<file path="config.mk">
export PLATFORM = asap7
export DESIGN_NAME = equation_controller
export DESIGN_NICKNAME = d
export VERILOG_FILES = /design/src/rtl/eq_pkg.sv /design/src/rtl/sop_unit.sv /design/src/rtl/equation_controller.sv
export SDC_FILE = /design/constraint.sdc
export NUM_CORES = 1
export LEC_CHECK = 0
export BUFFER_PORTS_ARGS = -buffer_cell BUFx2_ASAP7_75t_R
export CELL_PAD_IN_SITES_DETAIL_PLACEMENT = 2
export CELL_PAD_IN_SITES_GLOBAL_PLACEMENT = 2
export CORE_UTILIZATION = 38
export CORNER = TC
export DETAILED_ROUTE_END_ITERATION = 8
export PLACE_DENSITY = 0.93
export RECOVER_POWER = 50
export SLEW_MARGIN = 20
export SYNTH_ARGS = -nofsm -noshare
export SYNTH_HDL_FRONTEND = slang
export SYNTH_SLANG_ARGS = --single-unit
export TNS_END_PERCENT = 100
</file>
<file path="constraint.sdc">
# times in ps, capacitances in fF
create_clock -name clk -period 690 [get_ports clk]
set_input_delay 34.5 -clock clk [delete_from_list [all_inputs] [get_ports clk]]
set_output_delay 34.5 -clock clk [all_outputs]
set_load 1 [all_outputs]
</file>
<file path="src/rtl/eq_pkg.sv">
// Shared constants and the equation selector for the equation controller.
// A = x1*K1 + x2*K2 (EQ_A), B = v*t + c (EQ_B).
package eq_pkg;
    localparam int W_IN  = 8;
    localparam int W_OUT = 16;
    localparam int K1    = 3;
    localparam int K2    = 5;

    typedef enum logic {
        EQ_A = 1'b0,
        EQ_B = 1'b1
    } eq_sel_t;
endpackage

</file>
<file path="src/rtl/sop_unit.sv">
// Sum of products P = a*b + d*e with a registered product stage.
// The sum is formed one bit wider than the result, then truncated.
module sop_unit #(
    parameter int W_IN  = 8,
    parameter int W_OUT = 16
) (
    input  logic             clk,
    input  logic             rst,
    input  logic [W_IN-1:0]  a,
    input  logic [W_IN-1:0]  b,
    input  logic [W_IN-1:0]  d,
    input  logic [W_IN-1:0]  e,
    output logic [W_OUT-1:0] sum
);
    localparam int P_W = 2 * W_IN;
    localparam int S_W = W_OUT + 1;

    logic [P_W-1:0] prod_ab_d, prod_ab_q;
    logic [P_W-1:0] prod_de_d, prod_de_q;

    always_comb begin
        prod_ab_d = P_W'(a) * P_W'(b);
        prod_de_d = P_W'(d) * P_W'(e);
    end

    always_ff @(posedge clk) begin
        if (rst) begin
            prod_ab_q <= '0;
            prod_de_q <= '0;
        end else begin
            prod_ab_q <= prod_ab_d;
            prod_de_q <= prod_de_d;
        end
    end

    assign sum = W_OUT'(S_W'(prod_ab_q) + S_W'(prod_de_q));
endmodule

</file>
<file path="src/rtl/equation_controller.sv">
// Two-stage pipeline evaluating A = x1*K1 + x2*K2 or B = v*t + c per cycle.
// No handshake: one operand set is accepted every clock; the flag travels with its data.
module equation_controller
    import eq_pkg::*;
(
    input  logic             clk,
    input  logic             rst,
    input  logic [W_IN-1:0]  x1,
    input  logic [W_IN-1:0]  x2,
    input  logic [W_IN-1:0]  v,
    input  logic [W_IN-1:0]  t,
    input  logic [W_IN-1:0]  c,
    input  logic             equationFlag,
    output logic [W_OUT-1:0] A,
    output logic [W_OUT-1:0] B,
    output logic             a_upd,
    output logic             b_upd
);
    logic [W_IN-1:0]  op_a, op_b, op_d, op_e;
    logic [W_OUT-1:0] sum;

    eq_sel_t          flag_d, flag_q;
    logic             valid_d, valid_q;
    logic [W_OUT-1:0] a_d, a_q;
    logic [W_OUT-1:0] b_d, b_q;
    logic             a_upd_d, a_upd_q;
    logic             b_upd_d, b_upd_q;

    // Both equations share one sum-of-products unit; eq1 uses d*e = c*1.
    always_comb begin
        op_a = x1;
        op_b = W_IN'(K1);
        op_d = x2;
        op_e = W_IN'(K2);
        if (equationFlag) begin
            op_a = v;
            op_b = t;
            op_d = c;
            op_e = W_IN'(1);
        end
    end

    sop_unit #(
        .W_IN  (W_IN),
        .W_OUT (W_OUT)
    ) u_sop (
        .clk (clk),
        .rst (rst),
        .a   (op_a),
        .b   (op_b),
        .d   (op_d),
        .e   (op_e),
        .sum (sum)
    );

    always_comb begin
        flag_d  = eq_sel_t'(equationFlag);
        valid_d = 1'b1;
        a_d     = a_q;
        b_d     = b_q;
        a_upd_d = 1'b0;
        b_upd_d = 1'b0;
        if (valid_q) begin
            if (flag_q == EQ_A) begin
                a_d     = sum;
                a_upd_d = 1'b1;
            end else begin
                b_d     = sum;
                b_upd_d = 1'b1;
            end
        end
    end

    always_ff @(posedge clk) begin
        if (rst) begin
            flag_q  <= EQ_A;
            valid_q <= 1'b0;
            a_q     <= '0;
            b_q     <= '0;
            a_upd_q <= 1'b0;
            b_upd_q <= 1'b0;
        end else begin
            flag_q  <= flag_d;
            valid_q <= valid_d;
            a_q     <= a_d;
            b_q     <= b_d;
            a_upd_q <= a_upd_d;
            b_upd_q <= b_upd_d;
        end
    end

    assign A     = a_q;
    assign B     = b_q;
    assign a_upd = a_upd_q;
    assign b_upd = b_upd_q;
endmodule

</file>
# Word-level counts from Yosys, hierarchy flattened
# Cells that the tools add are included.
# W data, S select, Z words.
dict set report word_totals {
  out_inout_bits 34
  regBits 68
  elab_cells 23
}
dict set report classes {
  bitwise 2
  mul 2
  mux 7
  reduce_logical 3
  addsub 1
}
# operator n
set ops {}
lappend ops {{$mux W8} 3}
lappend ops {{$add A16 B16 Y16} 1}
lappend ops {{$mul A8 B8 Y16} 1}
lappend ops {{$mul A8 B3 Y11} 1}
lappend ops {{$reduce_and A2 Y1} 2}
lappend ops {{$mux W1} 3}
lappend ops {{$mux W3} 1}
lappend ops {{$not A1 Y1} 2}
lappend ops {{$reduce_or A2 Y1} 1}

# Logic depth before layout (Yosys ltp)
# Gate-level depths: netlist (run 1).
dict set report depth {
  depth_word 2
  ltp_mapped 21
  ltp_nobuf 20
}

# Hierarchy
# A second synthesis (run 1) with hierarchy kept.
dict set report hier_totals {
  cells_unflattened 883
  area_unflattened_um2 106.390
}
# module cells_per_inst seq_area_each_um2 area_per_inst_um2 n_inst
set modules_own_cells {}
lappend modules_own_cells {sop_unit 684 9.331 82.173 1}
lappend modules_own_cells {equation_controller 199 10.498 24.217 1}

# Worst setup path before layout (run 1)
# OpenSTA, ideal clock, no wires.
dict set report synth_timing {
  path_kind {input port to flip-flop}
  start {in equationFlag}
  end {reg u_sop.prod_ab_q[13]}
  cell_stages 20
  path_slack_ps 43.4
  setup_time_ps 17.2
  arrival_time_ps 629.4
  n_path_buf 4
  required_time_ps 672.8
  path_cell_list {BUFx3 BUFx2 BUFx2 BUFx2 AND3x1 FAx1 INVx1 FAx1 XNOR2x2 FAx1 INVx1 FAx1 INVx1 FAx1 MAJx2 MAJx2 OA31x2 OA22x2 XNOR2x1 AND2x2}
}
dict set report synth_between {
  elab_chain_len 2
  elab_cells_between_ends 3
  cone_classes {1 x mul; 2 x mux}
}
# element line_no
set synth_rtl {}
lappend synth_rtl {{start, declared} equation_controller.sv:13} ;# input logic equationFlag,
lappend synth_rtl {{$mux W8} equation_controller.sv:35} ;# if (equationFlag) begin
lappend synth_rtl {{$mul A8 B8 Y16 *} sop_unit.sv:22} ;# prod_ab_d = P_W'(a) * P_W'(b);
lappend synth_rtl {{end signal, assigned} sop_unit.sv:31} ;# prod_ab_q <= prod_ab_d;
lappend synth_rtl {{end, declared} sop_unit.sv:18} ;# logic [P_W-1:0] prod_ab_d, prod_ab_q;
# Every way passes the cells marked *; elsewhere a longest branch is shown, timed or not.
# A chain may end at the register's enable or synchronous reset.

# Final worst setup path (run 1)
# Same ends and word-level chain as after synthesis.

==> results of run 1 <==
-- registers in the layout (all words and copies together), names as in the netlist --
signal and count:
A 16, B 16, u_sop.prod_ab_q 16, flag_q 1
u_sop.prod_de_q 11, a_upd 1, b_upd 1, valid_q 1
-- per-stage QoR --
stage / instance area (um2) / hold slack [ps] / setup slack (ps) / instances / utilization, %
2_1_floorplan: 72.9 / 43.1 / 43.4 / 602 / -
3_3_place_gp: 79.4 / 69.1 / 38.3 / 753 / 41.7
3_5_place_dp: 79.4 / 70.6 / 20.8 / 753 / 41.7
4_1_cts: 81.2 / 3.49 / 87.1 / 769 / 42.7
5_1_grt: 81.2 / 1.46 / 42.2 / 769 / 42.6
6_report: 81.2 / 4.20 / 71.6 / 769 / 42.6
-- cell families (layout without fill, tap and decap cells) --
family,count (synthesis),count (layout),synth area share [%]
adder cells (fa/ha/maj),62,62,16.0
AND/OR/NAND/NOR,169,169,20.4
AO/OA/AOI/OAI,102,102,15.4
buffers and inverters,149,214,10.4
XOR/XNOR,57,57,12.7
flip-flops,63,63,25.2
-- metal layers --
layer | track usage, % | part of all wire (%) | vias to the layer above
M5 | 1.80 | 3.1 | 0
M6 | 0 | 0 | 0
M4 | 1.88 | 6.9 | 34
M3 | 16.8 | 53 | 206
M2 | 15.9 | 37 | 2790
M1 | - | - | 1904
M7 | 0 | 0 | -
-- Yosys cell counts, drive strengths merged --
library cell,count,area share [%]
AO221,1,0.20
XOR2,14,3.1
AND4,2,0.28
OR4,2,0.28
INV,119,7.2
DFFHQN,63,25
AOI22,1,0.20
AOI21,6,0.96
AND2,48,5.8
AOI221,1,0.28
AND3,52,6.3
BUF,30,3.2
AO21,38,4.6
OA211,36,5.8
AO32,1,0.16
OAI21,3,0.48
OA22,1,0.20
OA31,1,0.30
AO211,1,0.32
OR3,6,0.72
FA,48,13
AO22,6,1.1
OR2,5,0.60
NOR2,22,2.6
NAND2,32,3.8
XNOR2,43,9.6
MAJ,14,2.5
OA21,6,0.84
-- critical path, stage by stage --
cell and delay, ps:
BUFx2 35, INVx1 48, AND2x2 39, AO21x1 26
XNOR2x2 33, AND3x2 35, NOR2x1 18, FAx1 65
INVx1 15, AND2x2 26, FAx1 22, INVx1 17
FAx1 32, INVx1 20, FAx1 32, MAJx2 33
MAJx2 26, OA31x2 34, OA22x2 27, XNOR2x1 21
AND2x2 21
-- layout make-up --
class                      instances  share of cell area (%)
clock buffer                      15                    2.16
clock inverter                     1                  0.0898
sequential                        63                    22.6
inverter                         119                    6.41
tap                              102                    3.66
timing repair buffer              79                    7.18
multi-input combinational        390                    57.9
-- worst paths after layout --
| path | end | slack, ps | cells past startpoint |
|---|---|---|---|
| max | u_sop.prod_ab_q[13] | 72 | 21 |
| min | u_sop.prod_ab_q[15] | 4 | 2 |
| max reg2reg | B[15] | 126 | 19 |
| min reg2reg | B[0] | 77 | 2 |
-- where the power goes --
group          switching (W)  internal (W)
clock network      0.0000368     0.0000453
registers         0.00000901      0.000130
logic              0.0000932     0.0000964
total               0.000139      0.000272
-- placed cells by master (no fill, tap or decap), types with 2 or more instances in the layout --
cell type / count
INVx1: 119
BUFx2: 79
DFFHQNx1: 63
AND3x1: 51
AND2x2: 48
FAx1: 48
AO21x1: 37
OA211x2: 36
XNOR2x2: 34
NAND2x1: 32
NOR2x1: 22
MAJx2: 14
XOR2x2: 13
XNOR2x1: 9
BUFx4: 9
AO22x1: 6
OR3x1: 6
OA21x2: 6
AOI21x1: 6
OR2x2: 5
OAI21x1: 3
BUFx4f: 3
AND4x1: 2
OR4x1: 2
BUFx10: 2
==> results.cfg, run 1 <==
[power_and_ir_drop]
power.leakage_nw = 65.1
irDropWorstVdd_mv = 1.41
power_w = 0.000411
power.density_nw_per_um2 = 5060

[floorplan]
dieWidth_um = 15.9
start_util_pct = 38.3
coreArea_um2 = 190
die_area_um2 = 251
io_pins = 77
fp.dieH_um = 15.9
rows = 51

[sta]
finalCritPeriodShare_pct = 89.6
min_period_ps = 618
fin_worst_skew_ps = 2.76
clock.fmax_mhz = 1620
rsz0062_at_grt = false
fin_tns_setup_ps = 0
worst_pin_slew_ps = 151
maxSlewViolCount = 0
hold_viol = 0
slew_headroom_pct = 52.8
setup_viol = 0

[clock_network]
ctsResizeCount = 0
clk_pin_slew_worst_paths_ps = 19
clock-sinks = 63
cts_root_buffer = BUFx4
clock_latency_ps = 60
holdBufCountCts = 0
cts_tree = built
cts_max_path_buffers = 2
postCtsSetupBuffers = 0
htree_levels = 3
cts-buffers-inserted = 9

[logic_synthesis]
synth.net_count = 693
ys_ff_latch = 63
ys_seq_area_share_pct = 25.2
avgSynthCellArea_um2 = 0.121
yosys_warnings = 1
yosysUniqueCellTypes = 36
mappedNetlistArea_um2 = 72.9
synth_cells = 602

[route]
via_count = 4934
drt_iter0_markers = 117
drtAntennaViolNets = 0
firstDrtPassIters = 3
avgRoutedWirePerCell_um = 1.96
dr_wl_m4_um = 104
drt_wl_total_um = 1510
routedLengthm2_um = 558
wl_m3_um = 798
viasPerCell = 6.42
drc = 0

[grt]
grt_pass1_wl_um = 2490
grt_usage_pct = 7.54
grt_max_degree = 52
grt.overflow.total = 0
grt_pass1_vias = 5185

[place]
dp_hpwl_um = 1280
place_congestion = 0.590
port-buffer-count = 76

[setup_path]
path_class = in -> reg
worstPathRequired_ps = 736
worstSetupEndpointType = register
crit_path_max_fanout = 15
worst_setup_path_start_kind = primary input
reg2reg_from = u_sop.prod_de_q[0]
cp.arrival_ps = 665
critPathLaunch = equationFlag

[layout]
drive_gt1_share_pct = 38.4
multiInputGateArea_um2 = 47.0
final_nets = 753
nFillCells = 1205
regArea_um2 = 18.4
diodes = 0
syn_to_final_growth_pct = 11.3

[min_path]
hp-class = in -> reg
worstHoldStart = rst

[status]
status = finished clean

[run]
maxCapViolations = 0
Note: power is estimated with default switching activity, not from simulation.
==> inputs of run 2 (changes only) <==
--- a/config.mk
+++ b/config.mk
@@ -8,10 +8,10 @@
 export BUFFER_PORTS_ARGS = -buffer_cell BUFx2_ASAP7_75t_R
 export CELL_PAD_IN_SITES_DETAIL_PLACEMENT = 2
 export CELL_PAD_IN_SITES_GLOBAL_PLACEMENT = 2
-export CORE_UTILIZATION = 38
+export CORE_UTILIZATION = 30
 export CORNER = TC
 export DETAILED_ROUTE_END_ITERATION = 8
-export PLACE_DENSITY = 0.93
+export PLACE_DENSITY = 0.69
 export RECOVER_POWER = 50
 export SLEW_MARGIN = 20
 export SYNTH_ARGS = -nofsm -noshare
==> results.cfg, run 2 (synthesized netlist as in run 1, its figures left out) <==
[floorplan]
start_util_pct = 30.5
rows = 57
io_pins = 77
dieWidth_um = 17.6
fp.dieH_um = 17.6
coreArea_um2 = 239
die_area_um2 = 309

[setup_path]
reg2reg_from = u_sop.prod_de_q[0]
crit_path_max_fanout = 22
r2r_slack_ps = 128
worstPathRequired_ps = 738
r2r-end = A[15]
path_class = in -> reg
cp.arrival_ps = 662
worst_setup_path_start_kind = primary input
worstSetupEndpointType = register
worst_r2r_path_depth = 19

[sta]
worst_pin_slew_ps = 151
maxSlewViolCount = 0
clock.fmax_mhz = 1630
hold_viol = 0
min_period_ps = 614
finalCritPeriodShare_pct = 89.0
fin_worst_skew_ps = 3.36
slew_headroom_pct = 52.7
rsz0062_at_grt = false
setup_viol = 0
hold_slack_ps = 2.98
fin_tns_setup_ps = 0

[layout]
drive_gt1_share_pct = 38.5
final_common_cell = INVx1
fin_cells = 782
utilization_pct = 34.0
diodes = 0
final_area_um2 = 81.4
final_nets = 754
syn_to_final_growth_pct = 11.6
nFillCells = 1423
regArea_um2 = 18.4
final_cell_mix = INVx1 (119), BUFx2 (83), DFFHQNx1 (63)
multiInputGateArea_um2 = 47.0

[min_path]
worstHoldStart = rst
holdPathEnd = u_sop.prod_ab_q[15]
hp-class = in -> reg
hold_depth = 2

[place]
dp_hpwl_um = 1230
placed_area_um2 = 79.9
port-buffer-count = 76
dp_cells = 766
place_congestion = 0.521

[clock_network]
cts_root_buffer = BUFx4
htree_levels = 3
clock-sinks = 63
postCtsSetupBuffers = 0
clock_latency_ps = 61
clk_pin_slew_worst_paths_ps = 19
cts_tree = built
ctsResizeCount = 0
holdBufCountCts = 0
cts-buffers-inserted = 9
cts_max_path_buffers = 2

[grt]
grt-busiest-layer = M2
m2_usage_pct = 13.6
grt.overflow.total = 0
grt_pass1_wl_um = 2390
grt_use_m3_pct = 12.2
grt_pass1_vias = 5026
grt_max_degree = 52
use_m4_pct = 1.44
grt_usage_pct = 5.88

[route]
drc = 0
drt_iter0_markers = 147
dr_wl_m4_um = 61
drt_wl_total_um = 1430
wl_m3_um = 714
viasPerCell = 6.09
drtAntennaViolNets = 0
avgRoutedWirePerCell_um = 1.83
routedLengthm2_um = 624
firstDrtPassIters = 3
via_count = 4765

[power_and_ir_drop]
power.leakage_nw = 64.7
irDropWorstVdd_mv = 1.61
power.density_nw_per_um2 = 4890

[status]
status = finished clean

[run]
maxCapViolations = 0
-- run 2: per-layer routing --
layer / vias to the layer above / part of all wire, %
M7: - / 0
M6: 0 / 0
M5: 0 / 2.2
M4: 35 / 4.3
M3: 132 / 50
M2: 2692 / 44
M1: 1906 / -
-- run 2: stage by stage --
stage	power, W	setup slack, ps
floorplan	0.000308	43.4
global placement	0.000332	44.3
detailed placement	0.000335	32.7
CTS	0.000402	101
global route	0.000415	47.5
finish	0.000398	76.2
-- run 2: worst max path at each step --
stage	depth (start not counted)	slack [ps]	to	from
global route	21	47	u_sop.prod_ab_q[13]	equationFlag
CTS	21	101	u_sop.prod_ab_q[13]	equationFlag
global placement	21	44	u_sop.prod_ab_q[13]	equationFlag
finish	21	76	u_sop.prod_ab_q[13]	equationFlag
floorplan	20	43	u_sop.prod_ab_q[13]	equationFlag
detailed placement	21	33	u_sop.prod_ab_q[13]	equationFlag
-- run 2: final cells by class --
type	count	share of cell area [%]
multi-input cells	390	57.7
flip-flops and latches	63	22.6
repair buffers	80	7.35
inverters	119	6.40
well taps	114	4.09
clock buffers	16	1.86
-- run 2: critical path: stages --
cell     delay, ps
BUFx2           36
INVx1           35
BUFx2           53
AOI22x1         36
XNOR2x2         45
AND3x2          24
NOR2x1          16
FAx1            52
INVx1           13
AND2x2          24
FAx1            21
INVx1           17
FAx1            32
INVx1           20
FAx1            33
MAJx2           34
MAJx2           26
OA31x2          35
OA22x2          27
XNOR2x1         21
AND2x2          21
-- run 2: where the power goes --
| part | switching, W | internal [W] | leakage [nW] | total, W |
|---|---|---|---|---|
| Sequential | 0.00000870 | 0.000130 | 14.2 | 0.000139 |
| Clock | 0.0000344 | 0.0000356 | 1.69 | 0.0000700 |
| Combinational | 0.0000921 | 0.0000970 | 48.8 | 0.000189 |
| Total | 0.000135 | 0.000263 | 64.7 | 0.000398 |
==> inputs of run 3 (changes only) <==
--- a/config.mk
+++ b/config.mk
@@ -5,7 +5,7 @@
 export SDC_FILE = /design/constraint.sdc
 export NUM_CORES = 1
 export LEC_CHECK = 0
-export BUFFER_PORTS_ARGS = -buffer_cell BUFx2_ASAP7_75t_R
+export BUFFER_PORTS_ARGS = -buffer_cell BUFx4_ASAP7_75t_R
 export CELL_PAD_IN_SITES_DETAIL_PLACEMENT = 2
 export CELL_PAD_IN_SITES_GLOBAL_PLACEMENT = 2
 export CORE_UTILIZATION = 30
==> results.cfg, run 3 (synthesized netlist as in run 1, its figures left out) <==
[status]
status = finished clean

[route]
drt_wl_total_um = 1420
avgRoutedWirePerCell_um = 1.81
drtAntennaViolNets = 0
wl_m3_um = 713
drt_iter0_markers = 118
routedLengthm2_um = 610
firstDrtPassIters = 3
dr_wl_m4_um = 65
via_count = 4708
viasPerCell = 6.02
drc = 0

[grt]
grt_max_degree = 50
grt_usage_pct = 5.85
grt_pass1_vias = 5017
grt_pass1_wl_um = 2370
grt.overflow.total = 0

[floorplan]
dieWidth_um = 17.6
rows = 57
start_util_pct = 30.5
io_pins = 77
fp.dieH_um = 17.6
die_area_um2 = 309
coreArea_um2 = 239

[clock_network]
clock-sinks = 63
clock_latency_ps = 61
cts-buffers-inserted = 9
htree_levels = 3
clk_pin_slew_worst_paths_ps = 18
postCtsSetupBuffers = 0
cts_root_buffer = BUFx4
cts_tree = built
cts_max_path_buffers = 2

[setup_path]
critPathSlowestCell = FAx1
path_class = in -> reg
crit_path_max_incr_delay_ps = 65
critPathLaunch = equationFlag
worst_setup_path_start_kind = primary input
crit_path_end = u_sop.prod_ab_q[13]
reg2reg_from = u_sop.prod_de_q[0]
crit_chain = BUFx2 > INVx1 > AND2x2 > AO21x1 > XNOR2x2 > AND3x2 > NOR2x1 > FAx1 > INVx1 > AND2x2 > FAx1 > INVx1 > FAx1 > INVx1 > FAx1 > MAJx2 > MAJx2 > OA31x2 > OA22x2 > XNOR2x1 > AND2x2
crit_path_max_fanout = 17
r2r_slack_ps = 129
worst_r2r_path_depth = 19
crit_buf_inv = 5
r2r-end = A[15]
cp.arrival_ps = 660
critPathTopFamily = adder cells
worstSetupEndpointType = register
cp.depth = 21
worstPathRequired_ps = 738

[layout]
syn_to_final_growth_pct = 14.4
final_nets = 754
drive_gt1_share_pct = 38.5
final_common_cell = INVx1
diodes = 0
regArea_um2 = 18.4
final_cell_mix = INVx1 (119), BUFx4 (83), DFFHQNx1 (63)
nFillCells = 1404
multiInputGateArea_um2 = 47.0

[sta]
hold_viol = 0
worst_pin_slew_ps = 153
slew_headroom_pct = 52.2
fin_tns_setup_ps = 0
fin_worst_skew_ps = 3.00
setup_viol = 0
hold_slack_ps = 12.7
finalCritPeriodShare_pct = 88.7
rsz0062_at_grt = false
min_period_ps = 612
maxSlewViolCount = 0
clock.fmax_mhz = 1630

[power_and_ir_drop]
power.density_nw_per_um2 = 4820
power.leakage_nw = 69.2
irDropWorstVdd_mv = 1.36

[place]
place_congestion = 0.514
port-buffer-count = 76
dp_hpwl_um = 1210

[run]
maxCapViolations = 0

[min_path]
hp-class = in -> reg
-- run 3: cell count changes in the layout (fill, tap and decap cells not counted) --
cell    before  now
BUFx4        9   83
BUFx2       83   10
BUFx10       1    0
BUFx3        1    0
BUFx6f       0    1
-- run 3: report_power, final --
part	internal [W]	total, W	switching, W
Sequential	0.000130	0.000139	0.00000873
Clock	0.0000356	0.0000704	0.0000348
Combinational	0.000102	0.000193	0.0000914
-- run 3: per-layer routing --
metal / global-route usage, % / share of wire, %
M6: 0 / 0
M4: 1.51 / 4.6
M3: 12.2 / 50
M2: 13.3 / 43
M7: 0 / 0
M5: 1.26 / 1.9
-- run 3: final cells by class --
cell class	count	share of cell area [%]
Clock buffer	16	1.82
Inverter	119	6.24
Multi-Input combinational cell	390	56.3
Sequential cell	63	22.0
Tap cell	114	3.98
Timing Repair Buffer	80	9.66
-- run 3: worst min path at each step --
stage,from,to,slack (ps),cells after the start
2_1_floorplan,rst,u_sop.prod_de_q[10],43,2
3_3_place_gp,rst,u_sop.prod_ab_q[15],67,2
3_5_place_dp,rst,u_sop.prod_ab_q[15],67,2
4_1_cts,c[2],u_sop.prod_de_q[2],11,2
5_1_grt,c[2],u_sop.prod_de_q[2],9,2
6_report,c[2],u_sop.prod_de_q[2],13,2
-- run 3: repair_timing --
action | in CTS | in global routing
gates resized for setup | 0 | 0
hold buffers | 1 | 0
hold endpoints to repair | 1 | 0
-- run 3: metrics by stage --
stage	utilization, %	setup WS (ps)	instance area, um2	cells	power [W]
global route	34.9	50.4	83.5	782	0.000420
global placement	34.2	45.7	82.0	765	0.000337
floorplan	-	43.4	72.9	602	0.000308
finish	34.9	77.7	83.5	782	0.000403
detailed placement	34.2	33.9	82.0	765	0.000339
CTS	34.9	103	83.6	782	0.000407
